File: src/rtl/game_event_decoder_pkg.sv
// Shared codes and types for the game event decoder: match state codes,
// event codes and the packed FIFO event record.
package game_pkg;

    typedef enum logic [1:0] {
        GS_START = 2'd0,
        GS_SERVE = 2'd1,
        GS_RALLY = 2'd2,
        GS_END   = 2'd3
    } game_state_e;

    typedef enum logic [2:0] {
        EV_NONE  = 3'd0,
        EV_START = 3'd1,
        EV_SERVE = 3'd2,
        EV_RALLY = 3'd3,
        EV_END   = 3'd4,
        EV_POINT = 3'd5
    } evt_code_e;

    typedef struct packed {
        logic [2:0] code;
        logic [5:0] data;
    } evt_t;

    localparam int EVT_W = $bits(evt_t);

    // Evaluated in 4 bits so that 7 -> 0 is never mistaken for a +1 step.
    function automatic logic is_step(input logic [2:0] cur, input logic [2:0] prev);
        return {1'b0, cur} == ({1'b0, prev} + 4'd1);
    endfunction

endpackage

File: src/rtl/game_event_decoder_if.sv
// Event stream interface between the decoder and its consumers.
// evt_ts exists only when GAME_EVT_TIMESTAMP_EN is defined.
interface game_event_decoder_if #(
    parameter int DEPTH = 8
`ifdef GAME_EVT_TIMESTAMP_EN
    , parameter int TS_W = 16
`endif
);
    logic                     evt_valid;
    logic                     evt_ready;
    logic [2:0]               evt_type;
    logic [5:0]               evt_data;
    logic [$clog2(DEPTH):0]   evt_level;
`ifdef GAME_EVT_TIMESTAMP_EN
    logic [TS_W-1:0]          evt_ts;
`endif

    modport master (
        output evt_valid, evt_type, evt_data, evt_level,
`ifdef GAME_EVT_TIMESTAMP_EN
        output evt_ts,
`endif
        input  evt_ready
    );

    modport slave (
        input  evt_valid, evt_type, evt_data, evt_level,
`ifdef GAME_EVT_TIMESTAMP_EN
        input  evt_ts,
`endif
        output evt_ready
    );
endinterface

File: src/rtl/game_event_decoder_fifo.sv
// Synchronous first-word-fall-through FIFO with occupancy output.
// A push while full is accepted only when a pop happens in the same cycle.
module game_evt_fifo #(
    parameter int DEPTH = 8,
    parameter int WIDTH = 9,
    parameter int LVL_W = $clog2(DEPTH) + 1
) (
    input  logic             clk,
    input  logic             reset_n,
    input  logic             push,
    input  logic [WIDTH-1:0] push_data,
    input  logic             pop,
    output logic [WIDTH-1:0] head,
    output logic             empty,
    output logic             full,
    output logic [LVL_W-1:0] level
);
    localparam int AW = $clog2(DEPTH);

    logic [WIDTH-1:0] mem [DEPTH];
    logic [AW-1:0]    wr_ptr;
    logic [AW-1:0]    rd_ptr;
    logic             do_push;
    logic             do_pop;

    always_comb begin
        empty   = (level == '0);
        full    = (level == LVL_W'(DEPTH));
        do_pop  = pop && !empty;
        do_push = push && (!full || do_pop);
        head    = mem[rd_ptr];
    end

    always_ff @(posedge clk) begin
        if (do_push) mem[wr_ptr] <= push_data;
    end

    always_ff @(posedge clk) begin
        if (!reset_n) begin
            wr_ptr <= '0;
            rd_ptr <= '0;
            level  <= '0;
        end else begin
            if (do_push) wr_ptr <= wr_ptr + 1'b1;
            if (do_pop)  rd_ptr <= rd_ptr + 1'b1;
            case ({do_push, do_pop})
                2'b10:   level <= level + 1'b1;
                2'b01:   level <= level - 1'b1;
                default: level <= level;
            endcase
        end
    end
endmodule

File: src/rtl/game_event_decoder.sv
// Turns match-state changes and score steps into queued events with a phase counter.
// Optional per-event timestamps are enabled by defining GAME_EVT_TIMESTAMP_EN.
module game_event_decoder
    import game_pkg::*;
#(
    parameter int DEPTH = 8,
    parameter int CNT_W = 32
`ifdef GAME_EVT_TIMESTAMP_EN
    , parameter int TS_W = 16
`endif
) (
    input  logic                       clk,
    input  logic                       reset_n,
    input  logic [1:0]                 game_state,
    input  logic                       who_win,
    input  logic [2:0]                 player_score,
    input  logic [2:0]                 computer_score,
    game_event_decoder_if.master       evt,
    output logic                       ovf,
    input  logic                       ovf_clr,
    output logic [CNT_W-1:0]           phase_cnt
);
    localparam int LVL_W = $clog2(DEPTH) + 1;
`ifdef GAME_EVT_TIMESTAMP_EN
    localparam int W = EVT_W + TS_W;
    logic [TS_W-1:0] ts_cnt;
`else
    localparam int W = EVT_W;
`endif

    logic [1:0]       prev_state;
    logic [2:0]       prev_pscore;
    logic [2:0]       prev_cscore;
    logic             state_chg;
    logic             point;
    evt_t             st_evt;
    evt_t             pt_evt;
    logic [W-1:0]     st_ent;
    logic [W-1:0]     pt_ent;
    logic [W-1:0]     pend;
    logic [W-1:0]     pend_nx;
    logic             pend_valid;
    logic             pend_valid_nx;
    logic             push;
    logic [W-1:0]     push_data;
    logic             pop;
    logic             collide_drop;
    logic             set_ovf;
    logic [W-1:0]     head;
    logic             empty;
    logic             full;
    logic [LVL_W-1:0] level;
    evt_t             head_evt;

    always_comb begin
        state_chg = (game_state != prev_state);
        point     = is_step(player_score, prev_pscore) || is_step(computer_score, prev_cscore);

        st_evt.code = {1'b0, game_state} + 3'd1;
        case (game_state)
            GS_SERVE: st_evt.data = {5'b0, who_win};
            GS_END:   st_evt.data = {player_score, computer_score};
            default:  st_evt.data = '0;
        endcase
        pt_evt.code = EV_POINT;
        pt_evt.data = {player_score, computer_score};

`ifdef GAME_EVT_TIMESTAMP_EN
        st_ent = {ts_cnt, st_evt};
        pt_ent = {ts_cnt, pt_evt};
`else
        st_ent = st_evt;
        pt_ent = pt_evt;
`endif
    end

    // One push per cycle: a waiting pending entry always goes first, and at most
    // one leftover event is kept; a second leftover (the state event) is dropped.
    always_comb begin
        push          = 1'b0;
        push_data     = pend;
        pend_valid_nx = 1'b0;
        pend_nx       = pend;
        collide_drop  = 1'b0;
        if (pend_valid) begin
            push = 1'b1;
            if (point) begin
                pend_valid_nx = 1'b1;
                pend_nx       = pt_ent;
                collide_drop  = state_chg;
            end else if (state_chg) begin
                pend_valid_nx = 1'b1;
                pend_nx       = st_ent;
            end
        end else if (point) begin
            push      = 1'b1;
            push_data = pt_ent;
            if (state_chg) begin
                pend_valid_nx = 1'b1;
                pend_nx       = st_ent;
            end
        end else if (state_chg) begin
            push      = 1'b1;
            push_data = st_ent;
        end
    end

    always_comb begin
        pop           = !empty && evt.evt_ready;
        set_ovf       = collide_drop || (push && full && !pop);
        head_evt      = head[EVT_W-1:0];
        evt.evt_valid = !empty;
        evt.evt_level = level;
        evt.evt_type  = empty ? '0 : head_evt.code;
        evt.evt_data  = empty ? '0 : head_evt.data;
`ifdef GAME_EVT_TIMESTAMP_EN
        evt.evt_ts    = empty ? '0 : head[W-1:EVT_W];
`endif
    end

    game_evt_fifo #(
        .DEPTH (DEPTH),
        .WIDTH (W),
        .LVL_W (LVL_W)
    ) u_fifo (
        .clk       (clk),
        .reset_n   (reset_n),
        .push      (push),
        .push_data (push_data),
        .pop       (pop),
        .head      (head),
        .empty     (empty),
        .full      (full),
        .level     (level)
    );

    always_ff @(posedge clk) begin
        if (!reset_n) begin
            prev_state  <= '0;
            prev_pscore <= '0;
            prev_cscore <= '0;
            pend        <= '0;
            pend_valid  <= 1'b0;
            ovf         <= 1'b0;
            phase_cnt   <= '0;
        end else begin
            prev_state  <= game_state;
            prev_pscore <= player_score;
            prev_cscore <= computer_score;
            pend        <= pend_nx;
            pend_valid  <= pend_valid_nx;
            if (set_ovf)      ovf <= 1'b1;
            else if (ovf_clr) ovf <= 1'b0;
            if (state_chg)            phase_cnt <= '0;
            else if (phase_cnt != '1) phase_cnt <= phase_cnt + 1'b1;
        end
    end

`ifdef GAME_EVT_TIMESTAMP_EN
    always_ff @(posedge clk) begin
        if (!reset_n) ts_cnt <= '0;
        else          ts_cnt <= ts_cnt + 1'b1;
    end
`endif
endmodule
File: src/flat_wrapper.sv
// flat-port wrapper written by rule: the top's interface ports become plain ports
module game_event_decoder_flat import game_pkg::*;
#(
    parameter int DEPTH = 8,
    parameter int CNT_W = 32

)
  (clk, reset_n, game_state, who_win, player_score, computer_score, ovf, ovf_clr, phase_cnt, evt_evt_valid, evt_evt_type, evt_evt_data, evt_evt_level, evt_evt_ready);
  game_event_decoder_if #(.DEPTH(DEPTH)) evt_i ();
  input  logic clk;
  input  logic reset_n;
  input  logic [1:0] game_state;
  input  logic who_win;
  input  logic [2:0] player_score;
  input  logic [2:0] computer_score;
  output logic ovf;
  input  logic ovf_clr;
  output logic [CNT_W-1:0] phase_cnt;
  output wire logic [$bits(evt_i.evt_valid)-1:0] evt_evt_valid;
  output wire logic [$bits(evt_i.evt_type)-1:0] evt_evt_type;
  output wire logic [$bits(evt_i.evt_data)-1:0] evt_evt_data;
  output wire logic [$bits(evt_i.evt_level)-1:0] evt_evt_level;
  input wire logic [$bits(evt_i.evt_ready)-1:0] evt_evt_ready;
  assign evt_evt_valid = evt_i.evt_valid;
  assign evt_evt_type = evt_i.evt_type;
  assign evt_evt_data = evt_i.evt_data;
  assign evt_evt_level = evt_i.evt_level;
  assign evt_i.evt_ready = evt_evt_ready;
  game_event_decoder #(.DEPTH(DEPTH), .CNT_W(CNT_W)) u_core (.clk(clk), .reset_n(reset_n), .game_state(game_state), .who_win(who_win), .player_score(player_score), .computer_score(computer_score), .evt(evt_i), .ovf(ovf), .ovf_clr(ovf_clr), .phase_cnt(phase_cnt));
endmodule
File: config.mk
export PLATFORM = ihp-sg13g2
export DESIGN_NAME = game_event_decoder_flat
export DESIGN_NICKNAME = d
export VERILOG_FILES = /design/src/rtl/game_event_decoder_pkg.sv /design/src/rtl/game_event_decoder_if.sv /design/src/rtl/game_event_decoder_fifo.sv /design/src/rtl/game_event_decoder.sv /design/src/flat_wrapper.sv
export SDC_FILE = /design/constraint.sdc
export NUM_CORES = 1
export LEC_CHECK = 0
export BUFFER_PORTS_ARGS = -buffer_cell sg13g2_buf_2
export CORE_ASPECT_RATIO = 1.5
export CORE_MARGIN = 25
export CORE_UTILIZATION = 50
export DETAILED_ROUTE_END_ITERATION = 7
export PLACE_DENSITY_LB_ADDON = 0.15
export SYNTH_ARGS = -nofsm -noshare
export SYNTH_HDL_FRONTEND = slang
export SYNTH_SLANG_ARGS = --single-unit
File: constraint.sdc
create_clock -name clk -period 1.8 [get_ports clk]
set_input_delay 0.18 -clock clk [delete_from_list [all_inputs] [get_ports clk]]
set_output_delay 0.18 -clock clk [all_outputs]
set_load 0.01 [all_outputs]
File: ihp-sg13g2_excerpts/config.mk
# Some lines of ihp-sg13g2/config.mk
# A value set with ?= is a default, which the design's own settings replace.
export DONT_USE_CELLS += \
sg13g2_lgcp_1 \
sg13g2_sighold \
sg13g2_slgcp_1 \
sg13g2_dfrbp_2
export MIN_ROUTING_LAYER    ?= Metal2
export MAX_ROUTING_LAYER    ?= Metal5
File: ihp-sg13g2_excerpts/tech.lef
# Some lines of ihp-sg13g2/lef/sg13g2_tech.lef
LAYER Metal2
  TYPE ROUTING ;
  DIRECTION VERTICAL ;
  PITCH 0.48 ;
  WIDTH 0.20 ;
END Metal2
LAYER Metal3
  TYPE ROUTING ;
  DIRECTION HORIZONTAL ;
  PITCH 0.42 ;
  WIDTH 0.20 ;
END Metal3
LAYER Metal4
  TYPE ROUTING ;
  DIRECTION VERTICAL ;
  PITCH 0.48 ;
  WIDTH 0.20 ;
END Metal4
LAYER Metal5
  TYPE ROUTING ;
  DIRECTION HORIZONTAL ;
  PITCH 0.42 ;
  WIDTH 0.20 ;
END Metal5
# Some lines of ihp-sg13g2/lef/sg13g2_stdcell.lef
SITE CoreSite
  CLASS CORE ;
  SIZE 0.48 BY 3.78 ;
END CoreSite
File: ihp-sg13g2_excerpts/setRC.tcl
# Some lines of ihp-sg13g2/setRC.tcl
# Resistance in kohm and capacitance in pF, per um of wire. Final timing uses extracted values instead.
set_layer_rc -layer Metal2 -resistance 2.53519E-03 -capacitance 1.69121E-04
set_layer_rc -layer Metal3 -resistance 1.54329E-03 -capacitance 1.82832E-04
set_layer_rc -layer Metal4 -resistance 6.31424E-04 -capacitance 1.66454E-04
set_layer_rc -layer Metal5 -resistance 6.84051E-04 -capacitance 8.57431E-05
set_wire_rc -signal -resistance 2.07259E-03 -capacitance 1.73072E-04
set_wire_rc -clock -resistance 2.48603E-03 -capacitance 1.44812E-04
File: ihp-sg13g2_excerpts/cells.lib
/* Parts of the Liberty data used for synthesis and timing (excerpt, values as in the source).
   Cells: for some kinds of gate, the type with the most total area after synthesis of the first
   run. Some cells of the worst setup path after synthesis of the first run are included. Delay
   tables are given for some arcs of that path. Further tables are examples, with their first few
   index points only. Other cells, attributes and tables are omitted. */
/* ihp-sg13g2/lib/sg13g2_stdcell_typ_1p20V_25C.lib */
library (sg13g2_stdcell_typ_1p20V_25C) {
  delay_model : table_lookup;
  capacitive_load_unit (1,pf);
  leakage_power_unit : "1pW";
  time_unit : "1ns";
  voltage_unit : "1V";
  input_threshold_pct_fall : 50;
  input_threshold_pct_rise : 50;
  nom_temperature : 25;
  nom_voltage : 1.2;
  output_threshold_pct_fall : 50;
  output_threshold_pct_rise : 50;
  slew_lower_threshold_pct_fall : 20;
  slew_lower_threshold_pct_rise : 20;
  slew_upper_threshold_pct_fall : 80;
  slew_upper_threshold_pct_rise : 80;
  operating_conditions (sg13g2_stdcell_typ_1p20V_25C) {
    process : 1;
    temperature : 25;
    voltage : 1.2;
  }
  lu_table_template (TIMING_DELAY_7x7ds1) {
    variable_1 : input_net_transition;
    variable_2 : total_output_net_capacitance;
  }
  power_lut_template (passive_POWER_7x1ds1) {
    variable_1 : input_transition_time;
  }
  cell (sg13g2_dfrbpq_1) {
    area : 48.9888;
    cell_leakage_power : 510.516;
    pin (Q) {
      direction : "output";
      function : "IQ";
      max_capacitance : 0.3;
      timing () {
        related_pin : "CLK";
        timing_sense : non_unate;
        timing_type : rising_edge;
        cell_rise (TIMING_DELAY_7x7ds1) {
          index_1 ("0.0186, 0.0966, 0.174, 0.3294, 0.6408, 1.263, 2.5074");
          index_2 ("0.001, 0.0234, 0.039, 0.0648, 0.108, 0.18, 0.3");
          values ( \
            "0.156312, 0.221556, 0.264872, 0.336742, 0.456284, 0.655461, 0.98727", \
            "0.193883, 0.259702, 0.303134, 0.374646, 0.494267, 0.693571, 1.02603", \
            "0.219552, 0.28525, 0.328671, 0.400172, 0.519756, 0.718981, 1.05283", \
            "0.258003, 0.323679, 0.367198, 0.438686, 0.558207, 0.75734, 1.0894", \
            "0.313349, 0.378983, 0.422406, 0.494019, 0.613563, 0.812697, 1.14462", \
            "0.389671, 0.455303, 0.498808, 0.570266, 0.689911, 0.889149, 1.22102", \
            "0.492522, 0.55849, 0.601935, 0.673454, 0.793027, 0.992345, 1.32417" \
          );
        }
      }
    }
    pin (CLK) {
      direction : "input";
      capacitance : 0.00276968;
      internal_power () {
        rise_power (passive_POWER_7x1ds1) {
          index_1 ("0.0186, 0.0966, 0.174");
          values ( \
            "0.0110468, 0.0106605, 0.0106869" \
          );
        }
      }
    }
    pin (D) {
      direction : "input";
      capacitance : 0.00141962;
    }
    pin (RESET_B) {
      direction : "input";
      capacitance : 0.00508666;
    }
    ff (IQ,IQN) {
      clear : "RESET_B'";
      clocked_on : "CLK";
      next_state : "D";
    }
  }
  cell (sg13g2_mux2_1) {
    area : 18.144;
    cell_leakage_power : 246.339;
    pin (X) {
      direction : "output";
      function : "(!S*A0)+(S*A1)";
      max_capacitance : 0.3;
    }
    pin (A0) {
      direction : "input";
      capacitance : 0.00278055;
    }
    pin (A1) {
      direction : "input";
      capacitance : 0.00288461;
    }
    pin (S) {
      direction : "input";
      capacitance : 0.00505031;
    }
  }
  cell (sg13g2_nor2_1) {
    area : 7.2576;
    cell_leakage_power : 82.9235;
    pin (Y) {
      direction : "output";
      function : "!(A+B)";
      max_capacitance : 0.3;
      timing () {
        related_pin : "B";
        timing_sense : negative_unate;
        timing_type : combinational;
        cell_fall (TIMING_DELAY_7x7ds1) {
          index_1 ("0.0186, 0.0966, 0.174, 0.3294, 0.6408, 1.263, 2.5074");
          index_2 ("0.001, 0.0234, 0.039, 0.0648, 0.108, 0.18, 0.3");
          values ( \
            "0.0219387, 0.0737406, 0.108211, 0.165142, 0.260506, 0.419373, 0.68405", \
            "0.0431965, 0.119781, 0.157191, 0.215366, 0.310773, 0.469518, 0.734276", \
            "0.0545436, 0.154157, 0.198188, 0.261703, 0.359724, 0.518755, 0.783124", \
            "0.0688692, 0.205559, 0.262306, 0.339533, 0.449556, 0.615191, 0.880689", \
            "0.0873237, 0.280785, 0.358076, 0.459941, 0.597672, 0.790102, 1.0737", \
            "0.10902, 0.384406, 0.495475, 0.63532, 0.822689, 1.06863, 1.40788", \
            "0.131103, 0.515321, 0.67762, 0.882984, 1.14255, 1.48329, 1.92656" \
          );
        }
      }
    }
    pin (A) {
      direction : "input";
      capacitance : 0.00304068;
    }
    pin (B) {
      direction : "input";
      capacitance : 0.00291906;
    }
  }
  cell (sg13g2_xor2_1) {
    area : 14.5152;
    cell_leakage_power : 184.817;
    pin (X) {
      direction : "output";
      function : "(A^B)";
      max_capacitance : 0.3;
    }
    pin (A) {
      direction : "input";
      capacitance : 0.00574527;
    }
    pin (B) {
      direction : "input";
      capacitance : 0.00513561;
    }
  }
}
# The excerpt's cells in the synthesized netlist of the first run
# synth_cells_by_type
cell_type,n,area_um2
dfrbpq_1,136,6662.5
mux2_1,82,1487.8
nor2_1,64,464.5
xor2_1,24,348.4
types not in the excerpt (30),332,3608.6
total,638,12571.8

# Slew, load and delay along the worst setup path after synthesis of the first run
# OpenSTA, ideal clock, no wires.
# synth_path_start
path_type,reg-to-reg
launch_clock_arrival_ns,0.0000
# synth_arcs
cell_type,pins,edges,input_slew_ns,fanout,load_pF,cell_delay_ns
dfrbpq_1,CLK to Q,rise to rise,0.0000,5,0.0246,0.2157
and4_1,B to X,rise to rise,0.1078,1,0.0027,0.1667
buf_2,A to X,rise to rise,0.0386,5,0.0152,0.0875
nand4_1,C to Y,rise to fall,0.0433,4,0.0169,0.2143
nor4_2,C to Y,fall to rise,0.2187,3,0.0077,0.1807
and3_1,C to X,rise to rise,0.1463,1,0.0027,0.1510
buf_2,A to X,rise to rise,0.0325,5,0.0144,0.0833
and4_1,D to X,rise to rise,0.0415,2,0.0081,0.1742
xnor2_1,B to Y,rise to rise,0.0588,1,0.0030,0.0907
nor2_1,B to Y,rise to fall,0.0627,1,0.0014,0.0352
# synth_capture
arrival_time_ns,1.3994
required_ns,1.6762
slack_ns,0.2768

==> flow_metrics.env, run 1 <==
export IMPL_outcome="finished with violations"
export IMPL_violations="fanout limit"
export IMPL_ys_types=34
export IMPL_slew_viol_final=0
export IMPL_reg2reg_slack_ns=0.20
export IMPL_regArea_um2=6660
export IMPL_crit_chain="buf_2 > mux4_1 > nand2_1 > a21oi_1 > buf_2"
export IMPL_num_vias=5098
export IMPL_n_antenna_cell=0
export IMPL_arrival_ns=1.47
export IMPL_maxSlewHeadroom=0.856
export IMPL_wl_metal2_um=13000
export IMPL_endpoint_kind="primary output"
export IMPL_htree_num_levels=5
export IMPL_fin_crit_ns=1.65
export IMPL_multi_input_area_um2=5370
export IMPL_peakVddDrop_v=0.00894
export IMPL_synth_most_common_cell="dfrbpq_1"
export IMPL_yosys_register_bits=136
export IMPL_cp_slowest_stage_delay_ns=0.30
export IMPL_dp_cells=827
export IMPL_io_pins=60
export IMPL_whs_ns=0.0213
export IMPL_routabilityCongestion=0.496
export IMPL_leakage_nw=642
export IMPL_cap_viol_max_count=0
export IMPL_avgViaCountPerCell=5.74
export IMPL_fillers=1185
export IMPL_drt_iter0_markers=297
export IMPL_post_synth_top_area_fraction=0.530
export IMPL_wl_metal3_um=8790
export IMPL_rows=50
export IMPL_synth_common_cells="136 x dfrbpq_1, 82 x mux2_1, 64 x nor2_1"
export IMPL_required_ns=1.62
export IMPL_fmax_ghz=0.605
export IMPL_synth_area_per_cell_um2=19.7
export IMPL_die_height_um=244
export IMPL_wl_metal4_um=804
export IMPL_antenna_found_initial=0
export IMPL_place_area_um2=14100
export IMPL_grt_pass1_wl_um=35700
export IMPL_grt_util_all_layers=0.0720
export IMPL_netlist_instances=638
export IMPL_first_pass_iters=5
export IMPL_pre_cts_ws_ns=0.0780
export IMPL_fp_dieArea_um2=43800
export IMPL_finalNonFillerCells=888
export IMPL_yosysTopAreaCell="dfrbpq_1"
export IMPL_clock_sinks=136
export IMPL_drc=0
export IMPL_yosysWarnings=1
export IMPL_cts_tree="done"
export IMPL_worst_slew_pin_slew_ns=0.360
export IMPL_crit_path_start_kind="register"
export IMPL_die_x_um=179
export IMPL_port_buffers=59
export IMPL_cts_path_max_buffers=3
export IMPL_ys_seq_area_frac=0.530
export IMPL_rsz0062_at_grt="no"
export IMPL_fin_crit_sh=0.919
export IMPL_fin_skew_ns=0.00721
export IMPL_cts_root_buffer="buf_8"
export IMPL_cp_max_fo=7
export IMPL_cpMostUsedCell="buf_2"
export IMPL_setup_violations=0
export IMPL_grt_max_degree=17
export IMPL_routedWlPerCell_um=25.5
export IMPL_hpwl_um=16800
export IMPL_worstSkewPairLatency_ns=0.37
export IMPL_grt_pass1_vias=5292
export IMPL_wl_um=22600
export IMPL_critical_path_class="reg2out"
export IMPL_start_util=0.517
export IMPL_synth_main_ff_cell="dfrbpq_1"
export IMPL_stdcell_area_um2=15700
export IMPL_grt_overflow=0
export IMPL_fin_setup_tns_ns=0
export IMPL_hold_viol=0
export IMPL_syn2layout_area_growth_pct=24.5
export IMPL_drive_gt1_frac=0.143
export IMPL_drv_fanout=1
export IMPL_hold_path_class="in2reg"
export IMPL_fin_nets=895
export IMPL_final_setup_worst_slack_ns=0.147
export IMPL_cp_slowest_cell="dfrbpq_1"
export IMPL_numCtsBuffers=49
export IMPL_synth_area_leaders="dfrbpq_1 53%, mux2_1 12%, mux4_1 5.5%, nor2_1 3.7%, xor2_1 2.8%"
export IMPL_clk_pin_slew_ns=0.03
export IMPL_p_per_area_nw_per_um2=644
export IMPL_tap_cells=0
export IMPL_synth_cell_area_um2=12600
export IMPL_coreArea_um2=24300
export IMPL_postRouteAntennaNets=0
==> final cells by class <==
cell class | instances | share of cell area
tie cells | 136 | 0.0631
clock buffers | 49 | 0.0961
multi-input cells | 428 | 0.343
flip-flops and latches | 136 | 0.426
inverters | 20 | 0.00695
repair buffers | 111 | 0.0627
clock inverters | 8 | 0.00278
==> metal layers <==
| metal | track usage | vias to the layer above | part of all wire |
|---|---|---|---|
| Metal1 | - | 2716 | - |
| Metal2 | 0.194 | 2285 | 0.58 |
| Metal3 | 0.0998 | 95 | 0.39 |
| Metal4 | 0.00464 | 2 | 0.036 |
| Metal5 | 0 | - | 0.00057 |
==> critical path: cells and delay by family, from the launching register on <==
family	cells	cell delay [ns]
buf+inv	2	0.38
compound gates	1	0.09
mux	1	0.28
simple gates	1	0.05
flops	1	0.30
==> report_power, final <==
group | total (W) | internal, W | switching, W
logic | 0.00120 | 0.000665 | 0.000539
clock network | 0.00374 | 0.00264 | 0.00110
registers | 0.00514 | 0.00492 | 0.000221
total | 0.0101 | 0.00823 | 0.00185
==> path summary, 6_finish.rpt <==
kind,start,to,depth (start not counted)
max,register,evt_evt_data[1],5
min reg2reg,u_core.pend[2],u_core.pend[2],2
max reg2reg,u_core.prev_pscore[2],u_core.u_fifo.mem[6][6],9
min,computer_score[0],u_core.prev_cscore[0],2
==> registers in the layout, summed over array words and instances, names as in the netlist, named ones only <==
| register | count |
|---|---|
| u_core.prev_cscore | 3 |
| u_core.u_fifo.rd_ptr | 3 |
| u_core.pend_valid | 1 |
| u_core.u_fifo.level | 4 |
| u_core.phase_cnt | 32 |
| u_core.prev_state | 2 |
| u_core.prev_pscore | 3 |
| u_core.pend | 9 |
| u_core.ovf | 1 |
| u_core.u_fifo.wr_ptr | 3 |
| u_core.u_fifo.mem | 72 |
==> through the flow <==
| stage | power, W | util |
|---|---|---|
| 2_1_floorplan | 0.00601 | - |
| 3_3_place_gp | 0.00633 | 0.578 |
| 3_5_place_dp | 0.00638 | 0.578 |
| 4_1_cts | 0.0101 | 0.642 |
| 5_1_grt | 0.0105 | 0.644 |
| 6_report | 0.0101 | 0.644 |
==> cells in the final DEF, fill, tap and decap left out, types with 17 or more instances in the layout <==
cell type and instances:
mux4_1 18, buf_2 64, nand4_1 21, dfrbpq_1 136, nand2_1 31, mux2_1 82
and2_1 17, nand3_1 24, buf_8 33, xor2_1 24, nor2_1 64, inv_1 28
buf_1 39, a21oi_1 27, tiehi 136, o21ai_1 28
==> timing repair <==
item                       CTS  global route
hold buffers                 0             1
setup buffers                0             3
setup endpoints to repair    0            24
gates resized for setup      0             2
hold endpoints to repair     0             1
==> cell families (layout without fill, tap and decap cells) <==
| kind of cell | count (synthesis) | count (layout) | synth area share |
|---|---|---|---|
| compound gates | 67 | 67 | 0.0509 |
| flops | 136 | 136 | 0.530 |
| xor+xnor | 32 | 32 | 0.0369 |
| simple gates | 229 | 229 | 0.165 |
| other cells | 1 | 136 | 0.000577 |
| mux | 100 | 100 | 0.173 |
| buf+inv | 73 | 188 | 0.0433 |
(Power assumes the default switching activity.)
==> run 2, diff against run 1 <==
==> constraint.sdc (replaced) <==
create_clock -name clk -period 1.65 [get_ports clk]
set_input_delay 0.165 -clock clk [delete_from_list [all_inputs] [get_ports clk]]
set_output_delay 0.165 -clock clk [all_outputs]
set_load 0.01 [all_outputs]
==> run 2 against run 1 <==
The flow still finishes with violations (fanout limit). Die area unchanged. Flip-flop and latch count unchanged. Via count up 2.0%. First-iteration DRC count down 8.4%. Total power up 10%. Setup slack worse by 0.048 ns. Utilization up 0.73 points. Sequential share of layout area down 0.47 points. Combinational power up 13%. Non-clock buffer count up 10. Register-to-register slack worse by 0.09 ns. Largest power group unchanged.
==> flow_metrics.env, run 2 (synthesized netlist as in run 1, its figures left out) <==
export IMPL_avgViaCountPerCell=5.79
export IMPL_final_common_cell="tiehi"
export IMPL_fmax_ghz=0.645
export IMPL_routabilityCongestion=0.497
export IMPL_routedWlPerCell_um=26.2
export IMPL_peakVddDrop_v=0.00453
export IMPL_hold_viol=0
export IMPL_p_per_area_nw_per_um2=702
export IMPL_violations="fanout limit"
export IMPL_fp_dieArea_um2=43800
export IMPL_place_area_um2=14200
export IMPL_stdcell_area_um2=15800
export IMPL_finalNonFillerCells=898
export IMPL_reg_top3="u_core.u_fifo.mem (72), u_core.phase_cnt (32), u_core.pend (9)"
export IMPL_grt_util_all_layers=0.0742
export IMPL_leakage_nw=635
export IMPL_final_cell_mix="136 x tiehi, 135 x dfrbpq_1, 82 x mux2_1, 71 x buf_2, 64 x nor2_1"
export IMPL_hold_path_class="in2reg"
export IMPL_holdBufCountCts=0
export IMPL_cts_path_max_buffers=3
export IMPL_drc=0
export IMPL_num_vias=5202
export IMPL_maxSlewHeadroom=0.859
export IMPL_largest_register_ffs=72
export IMPL_grt_pass1_vias=5384
export IMPL_pre_cts_ws_ns=-0.00703
export IMPL_worst_slew_pin_slew_ns=0.353
export IMPL_n_antenna_cell=0
export IMPL_tap_cells=0
export IMPL_antenna_found_initial=0
export IMPL_die_height_um=244
export IMPL_cts_tree="done"
export IMPL_start_util=0.517
export IMPL_hpwl_um=17700
export IMPL_fin_crit_ns=1.55
export IMPL_numCtsBuffers=49
export IMPL_crit_chain="buf_4 > mux4_1 > nand2b_1 > a21oi_1 > buf_2"
export IMPL_fin_skew_ns=0.0117
export IMPL_cts_root_buffer="buf_8"
export IMPL_cpLargestDelayFamily="buffers and inverters"
export IMPL_outcome="finished with violations"
export IMPL_drv_fanout=1
export IMPL_regMostFlops="u_core.u_fifo.mem"
export IMPL_clk_pin_slew_ns=0.03
export IMPL_arrival_ns=1.39
export IMPL_cp_slowest_cell="dfrbpq_2"
export IMPL_whs_ns=0.0332
export IMPL_cp_max_fo=7
export IMPL_wl_metal4_um=616
export IMPL_dp_cells=836
export IMPL_final_setup_worst_slack_ns=0.0988
export IMPL_finish_utilization=0.651
export IMPL_cp_slowest_stage_delay_ns=0.29
export IMPL_cap_viol_max_count=0
export IMPL_crit_path_start_kind="register"
export IMPL_io_pins=60
export IMPL_drt_iter0_markers=272
export IMPL_wl_um=23600
export IMPL_grt_overflow=0
export IMPL_path_buf_inv=2
export IMPL_wl_metal2_um=13900
export IMPL_first_pass_iters=4
export IMPL_die_x_um=179
export IMPL_port_buffers=59
export IMPL_dr_max_layer_used="Metal4"
export IMPL_syn2layout_area_growth_pct=25.9
export IMPL_coreArea_um2=24300
export IMPL_htree_num_levels=5
export IMPL_wl_metal3_um=9040
export IMPL_clock_sinks=136
export IMPL_worstSkewPairLatency_ns=0.37
export IMPL_rows=50
export IMPL_postRouteAntennaNets=0
export IMPL_fin_crit_sh=0.940
export IMPL_grt_pass1_wl_um=36700
export IMPL_drive_gt1_frac=0.161
export IMPL_slew_viol_final=0
export IMPL_required_ns=1.48
export IMPL_fin_nets=905
export IMPL_grt_max_degree=17
export IMPL_endpoint_kind="primary output"
export IMPL_setup_violations=0
export IMPL_critical_path_class="reg2out"
run 2: changes by cell type in the layout (fill, tap and decap cells not counted), moves of 4 or more:
cell,delta
buf_2,+7
buf_1,-4
buf_4,+4
buf_8,+4
run 2: routing by layer:
layer   up-vias  GRT usage
Metal4        0          0
Metal2     2379      0.208
Metal1     2736          -
Metal5        -          0
Metal3       87      0.101
run 2: layout make-up:
class | count | area (µm²)
Clock inverter | 8 | 43.5
Timing Repair Buffer | 121 | 1150
Sequential cell | 136 | 6660
Inverter | 20 | 109
Tie cell | 136 | 987
Clock buffer | 49 | 1500
Fill cell | 1169 | 8480
Multi-Input combinational cell | 428 | 5370
run 2: what timing repair did:
item | 4_1_cts | 5_1_grt
endpoints found under the setup margin | 8 | 64
pin swaps | 0 | 7
setup buffers | 0 | 5
resized for setup | 3 | 10
gates cloned | 0 | 0
run 2: per-stage QoR:
step / setup TNS, ns / total power (W)
2_1_floorplan: 0 / 0.00656
5_1_grt: -0.0353 / 0.0115
4_1_cts: 0 / 0.0111
6_report: 0 / 0.0111
3_5_place_dp: -0.0142 / 0.00700
3_3_place_gp: 0 / 0.00695
run 2: worst paths after layout:
kind | from | endpoint | depth (start not counted) | slack [ns]
min reg2reg | u_core.pend[2] | u_core.pend[2] | 2 | 0.30
max | register | evt_evt_data[3] | 5 | 0.1
min | player_score[0] | u_core.prev_pscore[0] | 3 | 0.03
max reg2reg | u_core.prev_cscore[0] | u_core.u_fifo.mem[5][1] | 8 | 0.11
run 2: worst register-to-register path, delay by kind of cell, from the launching register on:
kind / cells / stage delay (ns)
DFF: 1 / 0.21
buffers and inverters: 1 / 0.18
and+or+nand+nor: 5 / 0.79
muxes: 1 / 0.15
AOI/OAI and AO/OA: 1 / 0.10
run 2: power breakdown:
group          switching (W)  internal [W]  total [W]
combinational       0.000598      0.000757    0.00136
sequential          0.000271       0.00537    0.00564
clock                0.00123       0.00288    0.00411
==> run 3, diff against run 2 <==
--- a/config.mk
+++ b/config.mk
@@ -5,6 +5,7 @@
 export SDC_FILE = /design/constraint.sdc
 export NUM_CORES = 1
 export LEC_CHECK = 0
+export ABC_AREA = 1
 export BUFFER_PORTS_ARGS = -buffer_cell sg13g2_buf_2
 export CORE_ASPECT_RATIO = 1.5
 export CORE_MARGIN = 25
==> run 3 against run 2 <==
The flow still finishes with violations (fanout limit). Sequential power is 4% higher. Clock-buffer cell count did not move. Wire length rose by 1.4%. Worst hold slack better by 0.032 ns. Cell count grew 26%. Non-clock buffer count grew 51. Fmax shrank 3.5%. Die area fell by 0.18%. Flip-flop and latch count stayed put. Total power up 5.5%. Register-to-register slack got worse by 0.07 ns. First-iteration DRC count grew 20%. Largest power group unchanged.
==> flow_metrics.env, run 3 <==
export IMPL_outcome="finished with violations"
export IMPL_violations="fanout limit"
export IMPL_yosysTopAreaCell="dfrbpq_1"
export IMPL_hold_start="ovf_clr"
export IMPL_pre_cts_ws_ns=-0.0497
export IMPL_reg2regPathDepth=14
export IMPL_port_buffers=59
export IMPL_ys_seq_area_frac=0.531
export IMPL_ys_types=31
export IMPL_peakVddDrop_v=0.00623
export IMPL_final_cell_mix="136 x tiehi, 131 x dfrbpq_1, 122 x inv_1, 115 x nand2_1, 87 x o21ai_1"
export IMPL_grt_pass1_vias=6002
export IMPL_clock_sinks=136
export IMPL_cp_max_fo=4
export IMPL_grt_pass1_wl_um=37500
export IMPL_reg2reg_slack_ns=0.04
export IMPL_synth_most_common_cell="dfrbpq_1"
export IMPL_fin_crit_sh=0.974
export IMPL_clk_pin_slew_ns=0.03
export IMPL_num_vias=6025
export IMPL_arrival_ns=1.85
export IMPL_worst_slew_pin_slew_ns=0.239
export IMPL_htree_num_levels=5
export IMPL_r2r_start="u_core.phase_cnt[4]"
export IMPL_hold_path_cell_count=4
export IMPL_p_per_area_nw_per_um2=709
export IMPL_synth_cell_area_um2=12500
export IMPL_n_antenna_cell=0
export IMPL_finalNonFillerCells=1127
export IMPL_start_util=0.516
export IMPL_drt_iter0_markers=327
export IMPL_rows=50
export IMPL_routedWlPerCell_um=21.2
export IMPL_drv_fanout=1
export IMPL_largest_register_ffs=72
export IMPL_fp_dieArea_um2=43800
export IMPL_fmax_ghz=0.622
export IMPL_cap_viol_max_count=0
export IMPL_crit_path_start_kind="register"
export IMPL_synth_area_per_cell_um2=15.4
export IMPL_yosys_register_bits=136
export IMPL_coreArea_um2=24300
export IMPL_slew_viol_final=0
export IMPL_critical_path_class="reg2reg"
export IMPL_grt_overflow=0
export IMPL_setup_violations=0
export IMPL_post_synth_top_area_fraction=0.531
export IMPL_hold_path_class="in2reg"
export IMPL_regMostFlops="u_core.u_fifo.mem"
export IMPL_tap_cells=0
export IMPL_cts_tree="done"
export IMPL_endpoint_kind="register"
export IMPL_netlist_instances=816
export IMPL_wl_um=23900
export IMPL_postRouteAntennaNets=0
export IMPL_startpoint="u_core.phase_cnt[4]"
export IMPL_rsz0062_at_grt="yes"
export IMPL_power_w=0.0117
export IMPL_reg2reg_to="u_core.phase_cnt[29]"
export IMPL_synth_common_cells="136 x dfrbpq_1, 119 x inv_1, 118 x nand2_1"
export IMPL_final_common_cell="tiehi"
export IMPL_grt_max_degree=17
export IMPL_reg_top3="u_core.u_fifo.mem (72), u_core.phase_cnt (32), u_core.pend (9)"
export IMPL_hpwl_um=17600
export IMPL_drc=0
export IMPL_wl_metal2_um=13400
export IMPL_final_setup_worst_slack_ns=0.0424
export IMPL_first_pass_iters=5
export IMPL_cts_path_max_buffers=3
export IMPL_required_ns=1.89
export IMPL_die_height_um=244
export IMPL_hold_viol=0
export IMPL_yosysWarnings=1
export IMPL_cts_root_buffer="buf_8"
export IMPL_antenna_found_initial=0
export IMPL_avgViaCountPerCell=5.35
export IMPL_routabilityCongestion=0.483
export IMPL_syn2layout_area_growth_pct=31.8
export IMPL_worstSkewPairLatency_ns=0.37
export IMPL_maxSlewHeadroom=0.905
export IMPL_numCtsBuffers=49
export IMPL_drive_gt1_frac=0.190
export IMPL_finish_utilization=0.680
export IMPL_fin_nets=1134
export IMPL_fin_crit_ns=1.61
export IMPL_place_area_um2=14400
export IMPL_io_pins=60
export IMPL_fin_skew_ns=0.00790
export IMPL_leakage_nw=584
export IMPL_synth_area_leaders="dfrbpq_1 53%, a21oi_1 7.0%, nand2_1 6.8%, o21ai_1 6.3%, inv_1 5.2%"
export IMPL_grt_util_all_layers=0.0752
export IMPL_wl_metal4_um=931
export IMPL_die_x_um=179
export IMPL_stdcell_area_um2=16500
export IMPL_synth_main_ff_cell="dfrbpq_1"
export IMPL_wl_metal3_um=9520
export IMPL_dp_cells=1043
export IMPL_holdPathEnd="u_core.ovf"
run 3: cell type report:
type,count,area [µm²]
Timing Repair Buffer,172,1690
Tie cell,136,987
Sequential cell,136,6670
Fill cell,1235,7790
Clock buffer,49,1500
Multi-Input combinational cell,504,4950
Clock inverter,8,43.5
Inverter,122,689
run 3: kinds of logic (layout without fill, tap and decap cells):
family | after synthesis | count (layout) | share of synthesized area
AO/OA/AOI/OAI | 220 | 220 | 0.169
XOR/XNOR | 28 | 28 | 0.0324
buffers and inverters | 175 | 351 | 0.0917
flip-flops | 136 | 136 | 0.531
multiplexers | 16 | 16 | 0.0231
other | 1 | 136 | 0.000579
AND/OR/NAND/NOR | 240 | 240 | 0.151
run 3: metal layers:
metal | vias up | share of wire | global-route usage
Metal1 | 3249 | - | -
Metal4 | 2 | 0.039 | 0.00103
Metal5 | - | 0.00054 | 0
Metal2 | 2632 | 0.56 | 0.203
Metal3 | 142 | 0.40 | 0.107
run 3: timing repair:
| action | in CTS | in global routing |
|---|---|---|
| hold buffers | 8 | 0 |
| hold endpoints to repair | 8 | 0 |
| setup buffers | 5 | 15 |
| endpoints found under the setup margin | 19 | 111 |
| resized for setup | 7 | 66 |
| pin swaps | 2 | 13 |
run 3: power breakdown:
group          switching [W]  total [W]  internal (W)
registers           0.000227    0.00584       0.00561
clock network        0.00119    0.00407       0.00288
logic                0.00107    0.00181      0.000733
run 3: metrics by stage:
step / TNS (ns) / hold slack [ns]
5_1_grt: -3.30 / 0.0726
3_3_place_gp: -0.317 / 0.272
3_5_place_dp: -0.269 / 0.278
6_report: 0 / 0.0652
4_1_cts: 0 / 0.0560
2_1_floorplan: -0.855 / 0.244
run 3: worst max-delay path: stages, from the launching register on:
cell      delay, ns
dfrbpq_1       0.22
inv_1          0.06
nor3_2         0.11
nand3_1        0.16
nor3_2         0.11
nand4_1        0.16
nor3_2         0.14
nand2_2        0.10
inv_4          0.04
nand3_1        0.09
buf_2          0.13
buf_8          0.09
inv_4          0.02
nor2_2         0.03
nor2_2         0.04
run 3: worst max-delay path by stage:
stage               cells after the start                      end
floorplan                              15     u_core.phase_cnt[29]
global placement                       14  u_core.u_fifo.mem[7][5]
detailed placement                     14  u_core.u_fifo.mem[7][8]
CTS                                    14     u_core.phase_cnt[29]
global route                           14     u_core.phase_cnt[29]
finish                                 14     u_core.phase_cnt[29]
